--- src/rtl/bcd_pkg.sv ---
// Shared constants for BCD 7-segment display users: active-high gfedcba glyphs,
// the all-off active-low segment pattern and scan slot indices.
package bcd_pkg;

  localparam logic [6:0] GLYPH_0    = 7'b0111111;
  localparam logic [6:0] GLYPH_1    = 7'b0000110;
  localparam logic [6:0] GLYPH_2    = 7'b1011011;
  localparam logic [6:0] GLYPH_3    = 7'b1001111;
  localparam logic [6:0] GLYPH_4    = 7'b1100110;
  localparam logic [6:0] GLYPH_5    = 7'b1101101;
  localparam logic [6:0] GLYPH_6    = 7'b1111101;
  localparam logic [6:0] GLYPH_7    = 7'b0000111;
  localparam logic [6:0] GLYPH_8    = 7'b1111111;
  localparam logic [6:0] GLYPH_9    = 7'b1101111;
  localparam logic [6:0] GLYPH_DASH = 7'b1000000;

  localparam logic [6:0] SEG_OFF    = 7'b1111111;
  localparam logic [3:0] AN_OFF     = 4'b1111;

  localparam logic [1:0] SLOT_UNITATI = 2'd0;
  localparam logic [1:0] SLOT_ZECI    = 2'd1;
  localparam logic [1:0] SLOT_SUTE    = 2'd2;
  localparam logic [1:0] SLOT_MII     = 2'd3;

  // Active-low anode pattern lighting exactly one slot.
  function automatic logic [3:0] anode_sel(input logic [1:0] slot);
    logic [3:0] r_oh;
    r_oh = 4'b0001 << slot;
    return ~r_oh;
  endfunction

endpackage

--- src/rtl/decodor_7seg.sv ---
// Combinational 4-bit code to active-high gfedcba glyph; codes 10..15 map to a dash.
// Zero latency, no flow control.
module decodor_7seg
  import bcd_pkg::*;
(
  input  logic [3:0] i_cod,
  output logic [6:0] o_glyph
);

  always_comb begin
    o_glyph = GLYPH_DASH;
    case (i_cod)
      4'd0:    o_glyph = GLYPH_0;
      4'd1:    o_glyph = GLYPH_1;
      4'd2:    o_glyph = GLYPH_2;
      4'd3:    o_glyph = GLYPH_3;
      4'd4:    o_glyph = GLYPH_4;
      4'd5:    o_glyph = GLYPH_5;
      4'd6:    o_glyph = GLYPH_6;
      4'd7:    o_glyph = GLYPH_7;
      4'd8:    o_glyph = GLYPH_8;
      4'd9:    o_glyph = GLYPH_9;
      default: o_glyph = GLYPH_DASH;
    endcase
  end

endmodule

--- src/rtl/afisaj_7seg.sv ---
// Time-multiplexed 4-digit common-anode 7-segment driver; new values are swapped
// in only at a frame boundary so a frame never mixes old and new digits.
module afisaj_7seg
  import bcd_pkg::*;
#(
  parameter int CLK_DIV = 50000
) (
  input  logic       clk,
  input  logic       rst,
  input  logic       valid,
  input  logic [3:0] mii,
  input  logic [3:0] sute,
  input  logic [3:0] zeci,
  input  logic [3:0] unitati,
  input  logic       blank_en,
  output logic [6:0] seg,
  output logic [3:0] an,
  output logic       aplicat
);

  localparam int               PRE_W   = (CLK_DIV > 1) ? $clog2(CLK_DIV) : 1;
  localparam logic [PRE_W-1:0] PRE_MAX = PRE_W'(CLK_DIV - 1);

  logic [PRE_W-1:0] r_pre;
  logic [1:0]       r_idx;
  logic [15:0]      r_pend;
  logic             r_pend_v;
  logic [15:0]      r_disp;
  logic [6:0]       r_seg;
  logic [3:0]       r_an;
  logic             r_aplicat;

  logic [PRE_W-1:0] w_pre_nxt;
  logic [1:0]       w_idx_nxt;
  logic [15:0]      w_pend_nxt;
  logic             w_pend_v_nxt;
  logic [15:0]      w_disp_nxt;
  logic             w_tick;
  logic             w_frame;
  logic             w_load;
  logic [15:0]      w_in;
  logic [3:0]       w_digit;
  logic             w_blank;
  logic [6:0]       w_glyph;
  logic [6:0]       w_seg;
  logic [3:0]       w_an;

  assign w_in    = {mii, sute, zeci, unitati};
  assign w_tick  = (r_pre == PRE_MAX);
  assign w_frame = w_tick && (r_idx == SLOT_MII);

  always_comb begin
    w_pre_nxt = w_tick ? '0 : r_pre + PRE_W'(1);
    w_idx_nxt = w_tick ? r_idx + 2'd1 : r_idx;
  end

  // A strobe landing on the boundary itself bypasses the pending register.
  always_comb begin
    w_disp_nxt   = r_disp;
    w_pend_nxt   = r_pend;
    w_pend_v_nxt = r_pend_v;
    w_load       = 1'b0;
    if (w_frame) begin
      if (valid) begin
        w_disp_nxt = w_in;
        w_load     = 1'b1;
      end else if (r_pend_v) begin
        w_disp_nxt = r_pend;
        w_load     = 1'b1;
      end
      w_pend_v_nxt = 1'b0;
    end else if (valid) begin
      w_pend_nxt   = w_in;
      w_pend_v_nxt = 1'b1;
    end
  end

  // Outputs are computed from next-state so slot 0 of a new value lands
  // in the same cycle as the aplicat pulse.
  always_comb begin
    w_digit = w_disp_nxt[3:0];
    w_blank = 1'b0;
    case (w_idx_nxt)
      SLOT_UNITATI: w_digit = w_disp_nxt[3:0];
      SLOT_ZECI: begin
        w_digit = w_disp_nxt[7:4];
        w_blank = blank_en && (w_disp_nxt[15:4] == 12'd0);
      end
      SLOT_SUTE: begin
        w_digit = w_disp_nxt[11:8];
        w_blank = blank_en && (w_disp_nxt[15:8] == 8'd0);
      end
      default: begin
        w_digit = w_disp_nxt[15:12];
        w_blank = blank_en && (w_disp_nxt[15:12] == 4'd0);
      end
    endcase
  end

  decodor_7seg u_dec (
    .i_cod   (w_digit),
    .o_glyph (w_glyph)
  );

  always_comb begin
    w_seg = w_blank ? SEG_OFF : ~w_glyph;
    w_an  = w_blank ? AN_OFF  : anode_sel(w_idx_nxt);
  end

  always_ff @(posedge clk) begin
    if (rst) begin
      r_pre     <= '0;
      r_idx     <= SLOT_UNITATI;
      r_pend    <= 16'd0;
      r_pend_v  <= 1'b0;
      r_disp    <= 16'd0;
      r_seg     <= SEG_OFF;
      r_an      <= AN_OFF;
      r_aplicat <= 1'b0;
    end else begin
      r_pre     <= w_pre_nxt;
      r_idx     <= w_idx_nxt;
      r_pend    <= w_pend_nxt;
      r_pend_v  <= w_pend_v_nxt;
      r_disp    <= w_disp_nxt;
      r_seg     <= w_seg;
      r_an      <= w_an;
      r_aplicat <= w_load;
    end
  end

  assign seg     = r_seg;
  assign an      = r_an;
  assign aplicat = r_aplicat;

endmodule

--- config.mk ---
export PLATFORM = asap7
export DESIGN_NAME = afisaj_7seg
export DESIGN_NICKNAME = d
export VERILOG_FILES = /design/src/rtl/bcd_pkg.sv /design/src/rtl/decodor_7seg.sv /design/src/rtl/afisaj_7seg.sv
export SDC_FILE = /design/constraint.sdc
export NUM_CORES = 1
export LEC_CHECK = 0
export ABC_AREA = 1
export BUFFER_PORTS_ARGS = -buffer_cell BUFx2_ASAP7_75t_R
export CAP_MARGIN = 20
export CORE_ASPECT_RATIO = 2
export CORE_MARGIN = 1.5
export CORE_UTILIZATION = 39
export CORNER = TC
export DETAILED_ROUTE_END_ITERATION = 10
export PLACE_DENSITY = 0.54
export SLEW_MARGIN = 5
export SYNTH_ARGS = -nofsm -noshare
export SYNTH_HDL_FRONTEND = slang
export SYNTH_HIERARCHICAL = 1
export SYNTH_MINIMUM_KEEP_SIZE = 0
export SYNTH_SLANG_ARGS = --single-unit
export TNS_END_PERCENT = 1
--- constraint.sdc ---
# times in ps, capacitances in fF
create_clock -name clk -period 1030 [get_ports clk]
set_input_delay 206 -clock clk [delete_from_list [all_inputs] [get_ports clk]]
set_output_delay 206 -clock clk [all_outputs]
set_load 2 [all_outputs]
==> results.txt, run 1 <==
status - finished clean
IO buf count - 31
hold buffer count at cts - 0
CP delay by family, top - simple AND/OR/NAND/NOR gates
Max Clock Skew - 4.73 ps
CTS buffer count - 9
crit path cell chain - BUFx2 > INVx1 > OA21x2 > AO21x1 > NAND2x1 > AND2x2 > OA22x2 > NAND2x1 > NOR2x2 > NOR2x2 > AOI211x1 > NAND2x2
drc violations - 0
CTS resizes - 0
largest family of logic cells by synthesized area - simple AND/OR/NAND/NOR gates
post-DP HPWL - 872 microns
antenna cell count - 0
min-delay src - r_pre[1]
Distinct cells, synth - 29
FP Rows - 62
Ports - 32
Die ar. - 231 sq um
Max Slew Vio Count - 0
RSZ-0062 raised after global routing - no
Worst R2R End - seg[4]
Syn Nets - 499
Primary FF master, synth - DFFHQNx1
largest net degree at the start of global routing - 32
Cell Area, Synth - 56.6 sq um
post-synthesis xor/xnor area fraction - 1.44%
DR vias/cell - 5.82
post-synth top area share - 32.5%
initial drt markers - 63
Final Net Count - 525
Detail Route Antenna Nets - 0
Cells on Worst Hold Path - 2
synth cell count leaders - NAND2x1, INVx1, NOR2x1
CP Max Fanout - 21
Initial Util - 39.9%
cells after synthesis - 479
worst path required time - 1079 ps
Area contributors post-synth - DFFHQNx1, NAND2x1, NOR2x1, INVx1, OAI21x1
Post CTS Setup Buffer Count - 0
Critical Path Sink Type - flip-flop
CP Class - input pin to flip-flop
Routed WL per cell - 1.72 microns
Die H - 20.0 microns
Max-slew headroom - 34.8%
post-synthesis sequential area ratio - 32.5%
flops & latches, synth - 63
worst hold slack - 69.6 ps
Total Routing Usage GR - 5.95%
Syn. warnings - 33
H-Tree Depth - 3
clock-pin slew on the worst setup and hold paths - 21 ps
Clock Sinks - 63
Die X - 11.5 microns
Compound-Gate Fraction of Synth Area - 19.5%
vias in the first global route - 3669
P_leak - 55.9 nW
final setup TNS - 0 ps
fin crit share - 55.8%
root buf cell - BUFx4
Final min period - 575 ps
WL M4 - 40 microns
CP max stage cell - INVx1
PD cells - 2610 nW/um^2
Reg2Reg Depth - 13
max cap viols - 0
area leader, netlist - DFFHQNx1
core box area - 142 sq um
simple-gate portion of the synthesized area - 37.1%
crit start category - input pin
Area Growth Syn to Fin - 11.7%
worst path bufs/invs - 2
Pre-antenna DRT Iters - 3
M2 WL - 346 microns
reg2reg setup slack - 560 ps
endpoints failing setup - 0
Post-Syn Area per Cell - 0.118 sq um
slowest cell delay on critical path - 103 ps
Post-Route WL - 1.09 mm
CTS max path bufs - 2
Synth async-reset ratio - 0%
worst skew pair latency - 63 ps
CTS tree - done
Worst Tran Pin Value - 209 ps
reg2reg start - r_pre[11]
total grt overflow - 0
vias - 3685
Max Fclk - 1740 MHz
Worst Path Arrival - 623 ps
first-pass GRT wire length - 1.76 mm
maximum vdd ir drop - 0.705 mV
Final Wtd Congestion - 0.553
top-count cell post-synth - NAND2x1
adder-cell share of the synthesized area - 0%
HP Class - flip-flop to flip-flop
share of cells above drive strength 1 - 26.5%
hold path endpoint - r_pre[1]
Final Hold Violating Endpoints - 0
wire length on M3 - 666 microns
registers in the layout, indices dropped and copies added, names as in the netlist:
signal / count
an: 4
aplicat: 1
r_disp: 16
r_idx: 2
r_pend: 16
r_pend_v: 1
r_pre: 16
seg: 7
logic make-up (layout without fill, tap and decap cells):
family	Yosys count	after routing
and+or+nand+nor	220	220
AOI/OAI and AO/OA	99	99
xor gates and xnor gates	5	5
DFF	63	63
buffers and inverters	92	122
area by class of cell:
cell class	count	area [sq um]
fillers	750	78.7
multi-input cells	324	32.8
flip-flops and latches	63	18.4
well taps	124	3.62
inverters	73	3.31
repair buffers	34	2.58
clock buffers	13	2.35
clock inverters	2	0.146
worst register-to-register path: stages, from the launching register on:
cell,delay (ps)
DFFHQNx1,88
NAND2x2,29
INVx2,10
NAND2x1,15
NOR2x2,20
NAND2x2,26
NOR2x2,49
OA21x2,53
OA22x2,30
NAND2x1,44
NOR2x2,28
NOR2x2,22
AOI211x1,21
NAND2x2,21
power breakdown:
group | internal [mW] | leakage (nW) | total (mW) | switching (mW)
combinational | 0.00592 | 38.4 | 0.0136 | 0.00769
clock | 0.0471 | 3.51 | 0.0756 | 0.0285
sequential | 0.0736 | 14.0 | 0.0755 | 0.00188
total | 0.127 | 55.9 | 0.165 | 0.0381
routing by layer:
layer  global-route usage, %  part of all wire [%]  vias to the layer above
M1                         -                     -                     1554
M3                      15.1                    61                      103
M6                         0                     0                        0
M4                      1.41                   3.7                       32
M5                      2.00                   3.2                        0
M2                      9.76                    32                     1996
M7                         0                     0                        -
placed cells by master (no fill, tap or decap), drive strengths merged:
master,instances
NAND2,94
INV,75
OR3,3
AOI211,3
NAND3,6
OAI21,25
XNOR2,1
XOR2,4
AND4,1
NOR2,72
DFFHQN,63
AOI22,2
AND5,2
OA211,16
BUF,47
AND3,15
OA22,4
OA21,8
AO21,26
AND2,27
AOI21,15
worst max path at each step:
stage | cells after the start | slack (ps) | from | endpoint
after CTS | 12 | 461 | valid | seg[4]
after global routing | 12 | 440 | valid | seg[4]
final | 12 | 455 | valid | seg[4]
after global placement | 12 | 398 | valid | seg[4]
after detailed placement | 12 | 390 | valid | seg[4]
after floorplan | 10 | 564 | valid | seg[0]
metrics by stage:
stage | cells | instance area [sq um] | util, % | setup WS [ps] | power [mW]
floorplan | 479 | 56.6 | - | 564 | 0.0895
detailed placement | 618 | 60.7 | 42.8 | 390 | 0.0921
finish | 633 | 63.2 | 44.5 | 455 | 0.165
global route | 633 | 63.2 | 44.5 | 440 | 0.169
CTS | 633 | 63.2 | 44.5 | 461 | 0.166
global placement | 617 | 60.6 | 42.7 | 398 | 0.0921
Power figures use the tool's default switching activity.
==> inputs of run 2 (changes only) <==
--- a/config.mk
+++ b/config.mk
@@ -5,7 +5,7 @@
 export SDC_FILE = /design/constraint.sdc
 export NUM_CORES = 1
 export LEC_CHECK = 0
-export ABC_AREA = 1
+export ABC_AREA = 0
 export BUFFER_PORTS_ARGS = -buffer_cell BUFx2_ASAP7_75t_R
 export CAP_MARGIN = 20
 export CORE_ASPECT_RATIO = 2
==> constraint.sdc (replaced) <==
# times in ps, capacitances in fF
create_clock -name clk -period 560 [get_ports clk]
set_input_delay 112 -clock clk [delete_from_list [all_inputs] [get_ports clk]]
set_output_delay 112 -clock clk [all_outputs]
set_load 2 [all_outputs]
==> run 2 against run 1 <==
Synthesized cell count is 25% lower. Core utilization up 0.52 points. First-iteration DRC count down 4.8%. Global-route usage is 0.50 points lower. Area after synthesis fell by 16%. Routed wire length decreased by 21%. Non-clock buffer count grew 2. Critical endpoint is now seg[5].
==> results.txt, run 2 <==
# placed instances - 484
biggest regs - r_disp (16), r_pend (16), r_pre (16)
flops & latches, synth - 63
worst skew pair latency - 63 ps
top-count cell post-synth - DFFHQNx1
Max Slew Vio Count - 0
CTS buffer count - 9
Worst Tran Pin Value - 147 ps
Syn Nets - 377
root buf cell - BUFx4
Distinct cells, synth - 38
post-synthesis sequential area ratio - 38.5%
Synth async-reset ratio - 0%
commonest non-fill, non-tap cell in the layout - DFFHQNx1
Post-Syn Area per Cell - 0.134 sq um
CP startpoint - r_pre[0]
Post-Route WL - 864 microns
min-delay src - r_pre[3]
endpoints failing setup - 0
Final Net Count - 401
P_leak - 46.8 nW
Ports - 32
Die ar. - 202 sq um
cells after synthesis - 357
Max Clock Skew - 4.83 ps
Area Growth Syn to Fin - 13.1%
Final Wtd Congestion - 0.511
RSZ-0062 raised after global routing - no
largest net degree at the start of global routing - 33
clock-pin slew on the worst setup and hold paths - 22 ps
Final min period - 497 ps
vias - 3061
share of cells above drive strength 1 - 32.9%
crit start category - flip-flop
hold buffer count at cts - 0
Die H - 18.6 microns
Primary FF master, synth - DFFHQNx1
Pre-antenna DRT Iters - 2
synth cell count leaders - DFFHQNx1, INVx1, NAND2x1
Max Fclk - 2010 MHz
CTS max path bufs - 2
Detail Route Antenna Nets - 0
Routed WL per cell - 1.73 microns
CTS resizes - 0
Initial Util - 39.8%
core box area - 120 sq um
Cell Area, Synth - 47.7 sq um
drc violations - 0
commonest cells after routing, fill and taps aside - DFFHQNx1, INVx1, NAND2x1, BUFx2, AO22x1
area leader, netlist - DFFHQNx1
initial drt markers - 60
Clock Sinks - 63
Syn. warnings - 33
CP Class - flip-flop to flip-flop
FP Rows - 57
IO buf count - 31
DR vias/cell - 6.12
status - finished clean
Total Routing Usage GR - 5.46%
worst path required time - 605 ps
Worst Path Arrival - 542 ps
max cap viols - 0
Max-slew headroom - 53.9%
first-pass GRT wire length - 1.39 mm
PD cells - 5230 nW/um^2
Post CTS Setup Buffer Count - 0
post-synth top area share - 38.5%
Critical Path Sink Type - flip-flop
Die X - 10.8 microns
Area contributors post-synth - DFFHQNx1, AO22x1, NAND2x1, NAND3x2, INVx1
fin crit share - 88.7%
total grt overflow - 0
final setup TNS - 0 ps
post-DP HPWL - 665 microns
Finished Layout Cells - 500
antenna cell count - 0
maximum vdd ir drop - 1.59 mV
HP Class - flip-flop to flip-flop
reg2reg start - r_pre[0]
Final Hold Violating Endpoints - 0
H-Tree Depth - 3
CP Max Fanout - 11
vias in the first global route - 2919
CTS tree - done
==> run 2: changes by cell type in the layout (fill, tap and decap cells not counted), sizes merged, moves of 6 or more <==
cell	before	now
AO22	0	25
OR2	0	7
OR4	0	8
OAI21	25	10
OR3	3	9
NOR2	72	10
OA21	8	1
INV	75	60
AND2	27	17
AOI21	15	2
NAND2	94	35
AO21	26	10
==> run 2: path summary, 6_finish.rpt <==
kind	slack (ps)	to	cells after the start
setup reg to reg	63	seg[5]	11
hold / removal	67	r_pre[3]	2
hold reg to reg	67	r_pre[3]	2
setup / recovery	63	seg[5]	11
==> run 2: power by group <==
part | internal [mW] | switching [mW]
Sequential | 0.136 | 0.00268
Combinational | 0.0100 | 0.0103
Clock | 0.0723 | 0.0508
==> run 2: through the flow <==
step                      setup WS, ps  cell area (sq um)  hold WS (ps)  total power [mW]  utilization [%]
after floorplan                   91.7               47.7          64.1             0.159                -
after global placement            71.4               51.7          66.9             0.164             43.2
after detailed placement          67.9               51.7          66.6             0.164             43.2
after CTS                         60.7               53.9          67.4             0.284             45.0
after global routing              45.7               53.9          68.9             0.290             45.0
final                             63.3               53.9          67.2             0.282             45.0
==> run 2: final cells by class <==
type,count,area (sq um)
well taps,114,3.32
inverters,58,2.55
clock inverters,2,0.175
fillers,619,65.8
repair buffers,36,2.76
multi-input cells,213,24.7
flip-flops and latches,63,18.4
clock buffers,14,2.04
==> run 2: routing by layer <==
layer  vias up  GRT usage [%]  wire length (microns)
M1        1260              -                      -
M2        1684           10.4                    313
M3          92           12.0                    473
M4          25           1.69                     47
M5           0           2.26                     30
M6           0              0                      0
M7           -              0                      0
==> run 2: cell families (layout without fill, tap and decap cells) <==
logic type	Yosys count	in the layout	share of synthesized area, %
flops	63	63	38.5
simple gates	121	121	27.2
compound gates	85	85	22.3
xor+xnor	7	7	2.35
buf+inv	81	110	9.69
==> run 2: worst max-delay path, stage by stage (launching register included) <==
cell and delay (ps):
DFFHQNx1 70, OR4x1 57, OR4x1 51, OR3x1 59, OR2x2 42, AOI211x1 23, AO21x1 22, AND3x1 41
INVx1 24, OR3x1 30, OA211x2 42, NAND3x2 16
==> inputs of run 3 (changes only) <==
--- a/config.mk
+++ b/config.mk
@@ -12,6 +12,7 @@
 export CORE_MARGIN = 1.5
 export CORE_UTILIZATION = 39
 export CORNER = TC
+export CTS_BUF_LIST = BUFx8_ASAP7_75t_R BUFx16f_ASAP7_75t_R
 export DETAILED_ROUTE_END_ITERATION = 10
 export PLACE_DENSITY = 0.54
 export SLEW_MARGIN = 5
==> run 3 against run 2 <==
Maximum frequency is 0.31% higher. Highest routed layer unchanged. Routed wire length is 0.23% lower. Design area is 0.14% higher. Setup slack better by 1.5 ps. Non-clock buffer count stayed put. Count of clock-buffer cells in the layout is 4 lower. Register-to-register slack better by 2 ps. Sequential share of layout area hardly changed. Die area stayed put. First-iteration DRC count is 33% higher. Core utilization is 0.061 points higher. Via count is 0.13% higher.
==> results.txt, run 3 (same netlist as run 2, synthesis figures left out) <==
Die ar. - 202 sq um
worst hold slack - 67.3 ps
RSZ-0062 raised after global routing - no
# placed instances - 484
final setup TNS - 0 ps
WL M4 - 49 microns
CP Class - flip-flop to flip-flop
Finished Layout Cells - 500
Ports - 32
commonest cells after routing, fill and taps aside - DFFHQNx1, INVx1, NAND2x1, BUFx2, AO22x1
share of cells above drive strength 1 - 32.6%
Cells on Worst Hold Path - 2
GR Layer Usage M2 - 10.3%
HP Class - flip-flop to flip-flop
total grt overflow - 0
vias in the first global route - 2919
Area Growth Syn to Fin - 13.2%
CTS max path bufs - 2
PD cells - 5240 nW/um^2
reg2reg start - r_pre[0]
status - finished clean
P_leak - 46.9 nW
FP Rows - 57
fin crit share - 88.4%
Critical Path Sink Type - flip-flop
Final Wtd Congestion - 0.511
first-pass GRT wire length - 1.39 mm
biggest regs - r_disp (16), r_pend (16), r_pre (16)
worst skew pair latency - 53 ps
Worst Tran Pin Value - 148 ps
Max Slew Vio Count - 0
total power - 0.283 mW
antenna cell count - 0
Clock Sinks - 63
hold buffer count at cts - 0
pre-CTS setup slack - 67.9 ps
Placed Area - 51.7 sq um
maximum vdd ir drop - 1.49 mV
GR Util M3 - 12.0%
reg2reg setup slack - 65 ps
vias - 3065
Max-slew headroom - 53.7%
drc violations - 0
DR vias/cell - 6.13
core box area - 120 sq um
CTS tree - done
FILL cells - 617
Worst Path Arrival - 529 ps
Max Clock Skew - 3.56 ps
M2 WL - 313 microns
Total Routing Usage GR - 5.44%
max cap viols - 0
endpoints failing setup - 0
largest net degree at the start of global routing - 33
setup ws final - 64.9 ps
Detail Route Antenna Nets - 0
Final Util - 45.1%
GRT Max-Usage Layer - M3
CTS buffer count - 9
Reg area - 18.4 sq um
grt M4 use - 1.93%
Final Net Count - 401
crit start category - flip-flop
Post CTS Setup Buffer Count - 0
IO buf count - 31
Post-Route WL - 862 microns
H-Tree Depth - 3
Die H - 18.6 microns
Multi-input gate area - 24.7 sq um
Worst R2R End - seg[5]
worst path required time - 594 ps
Die X - 10.8 microns
initial drt markers - 80
min-delay src - r_pre[3]
Initial Util - 39.8%
CP Max Fanout - 11
Pre-antenna DRT Iters - 3
Max Fclk - 2020 MHz
commonest non-fill, non-tap cell in the layout - DFFHQNx1
hold path endpoint - r_pre[3]
root buf cell - BUFx8
clock-pin slew on the worst setup and hold paths - 15 ps
fin area - 54.0 sq um
post-DP HPWL - 665 microns
Reg2Reg Depth - 11
wire length on M3 - 471 microns
CTS resizes - 0
Routed WL per cell - 1.72 microns
Final min period - 495 ps
Final Hold Violating Endpoints - 0
run 3: cell count changes in the layout (fill, tap and decap cells not counted):
cell	change
INVx2	+3
BUFx4	-9
BUFx10	-3
BUFx8	+9
INVx1	+1
BUFx16f	+1
BUFx2	-1
BUFx24	-1
run 3: where the power goes:
part | total, mW | switching [mW] | internal (mW)
combinational | 0.0203 | 0.0103 | 0.0100
clock | 0.123 | 0.0530 | 0.0699
sequential | 0.140 | 0.00268 | 0.137
total | 0.283 | 0.0659 | 0.217
run 3: cell type report:
| type | instances | share of cell area, % |
|---|---|---|
| inverter | 58 | 4.73 |
| timing repair buffer | 36 | 5.11 |
| tap | 114 | 6.16 |
| multi-input combinational | 213 | 45.7 |
| clock inverter | 6 | 0.729 |
| clock buffer | 10 | 3.51 |
| sequential | 63 | 34.0 |
run 3: critical path: stages (launching register included):
cell      delay [ps]
DFFHQNx1          67
OR4x1             57
OR4x1             51
OR3x1             59
OR2x2             42
AOI211x1          23
AO21x1            22
AND3x1            41
INVx1             24
OR3x1             30
OA211x2           42
NAND3x2           16
run 3: how the worst max path moves through the flow:
stage               slack [ps]     end     start
floorplan                   92  seg[5]  r_pre[0]
global placement            71  seg[5]  r_pre[0]
detailed placement          68  seg[5]  r_pre[0]
CTS                         62  seg[5]  r_pre[0]
global route                46  seg[5]  r_pre[0]
finish                      65  seg[5]  r_pre[0]
run 3: metal layers:
layer  share of wire, %  vias up
M4                  5.7       24
M3                   55       90
M1                    -     1260
M6                    0        0
M5                  3.1        0
M7                    0        -
M2                   36     1691
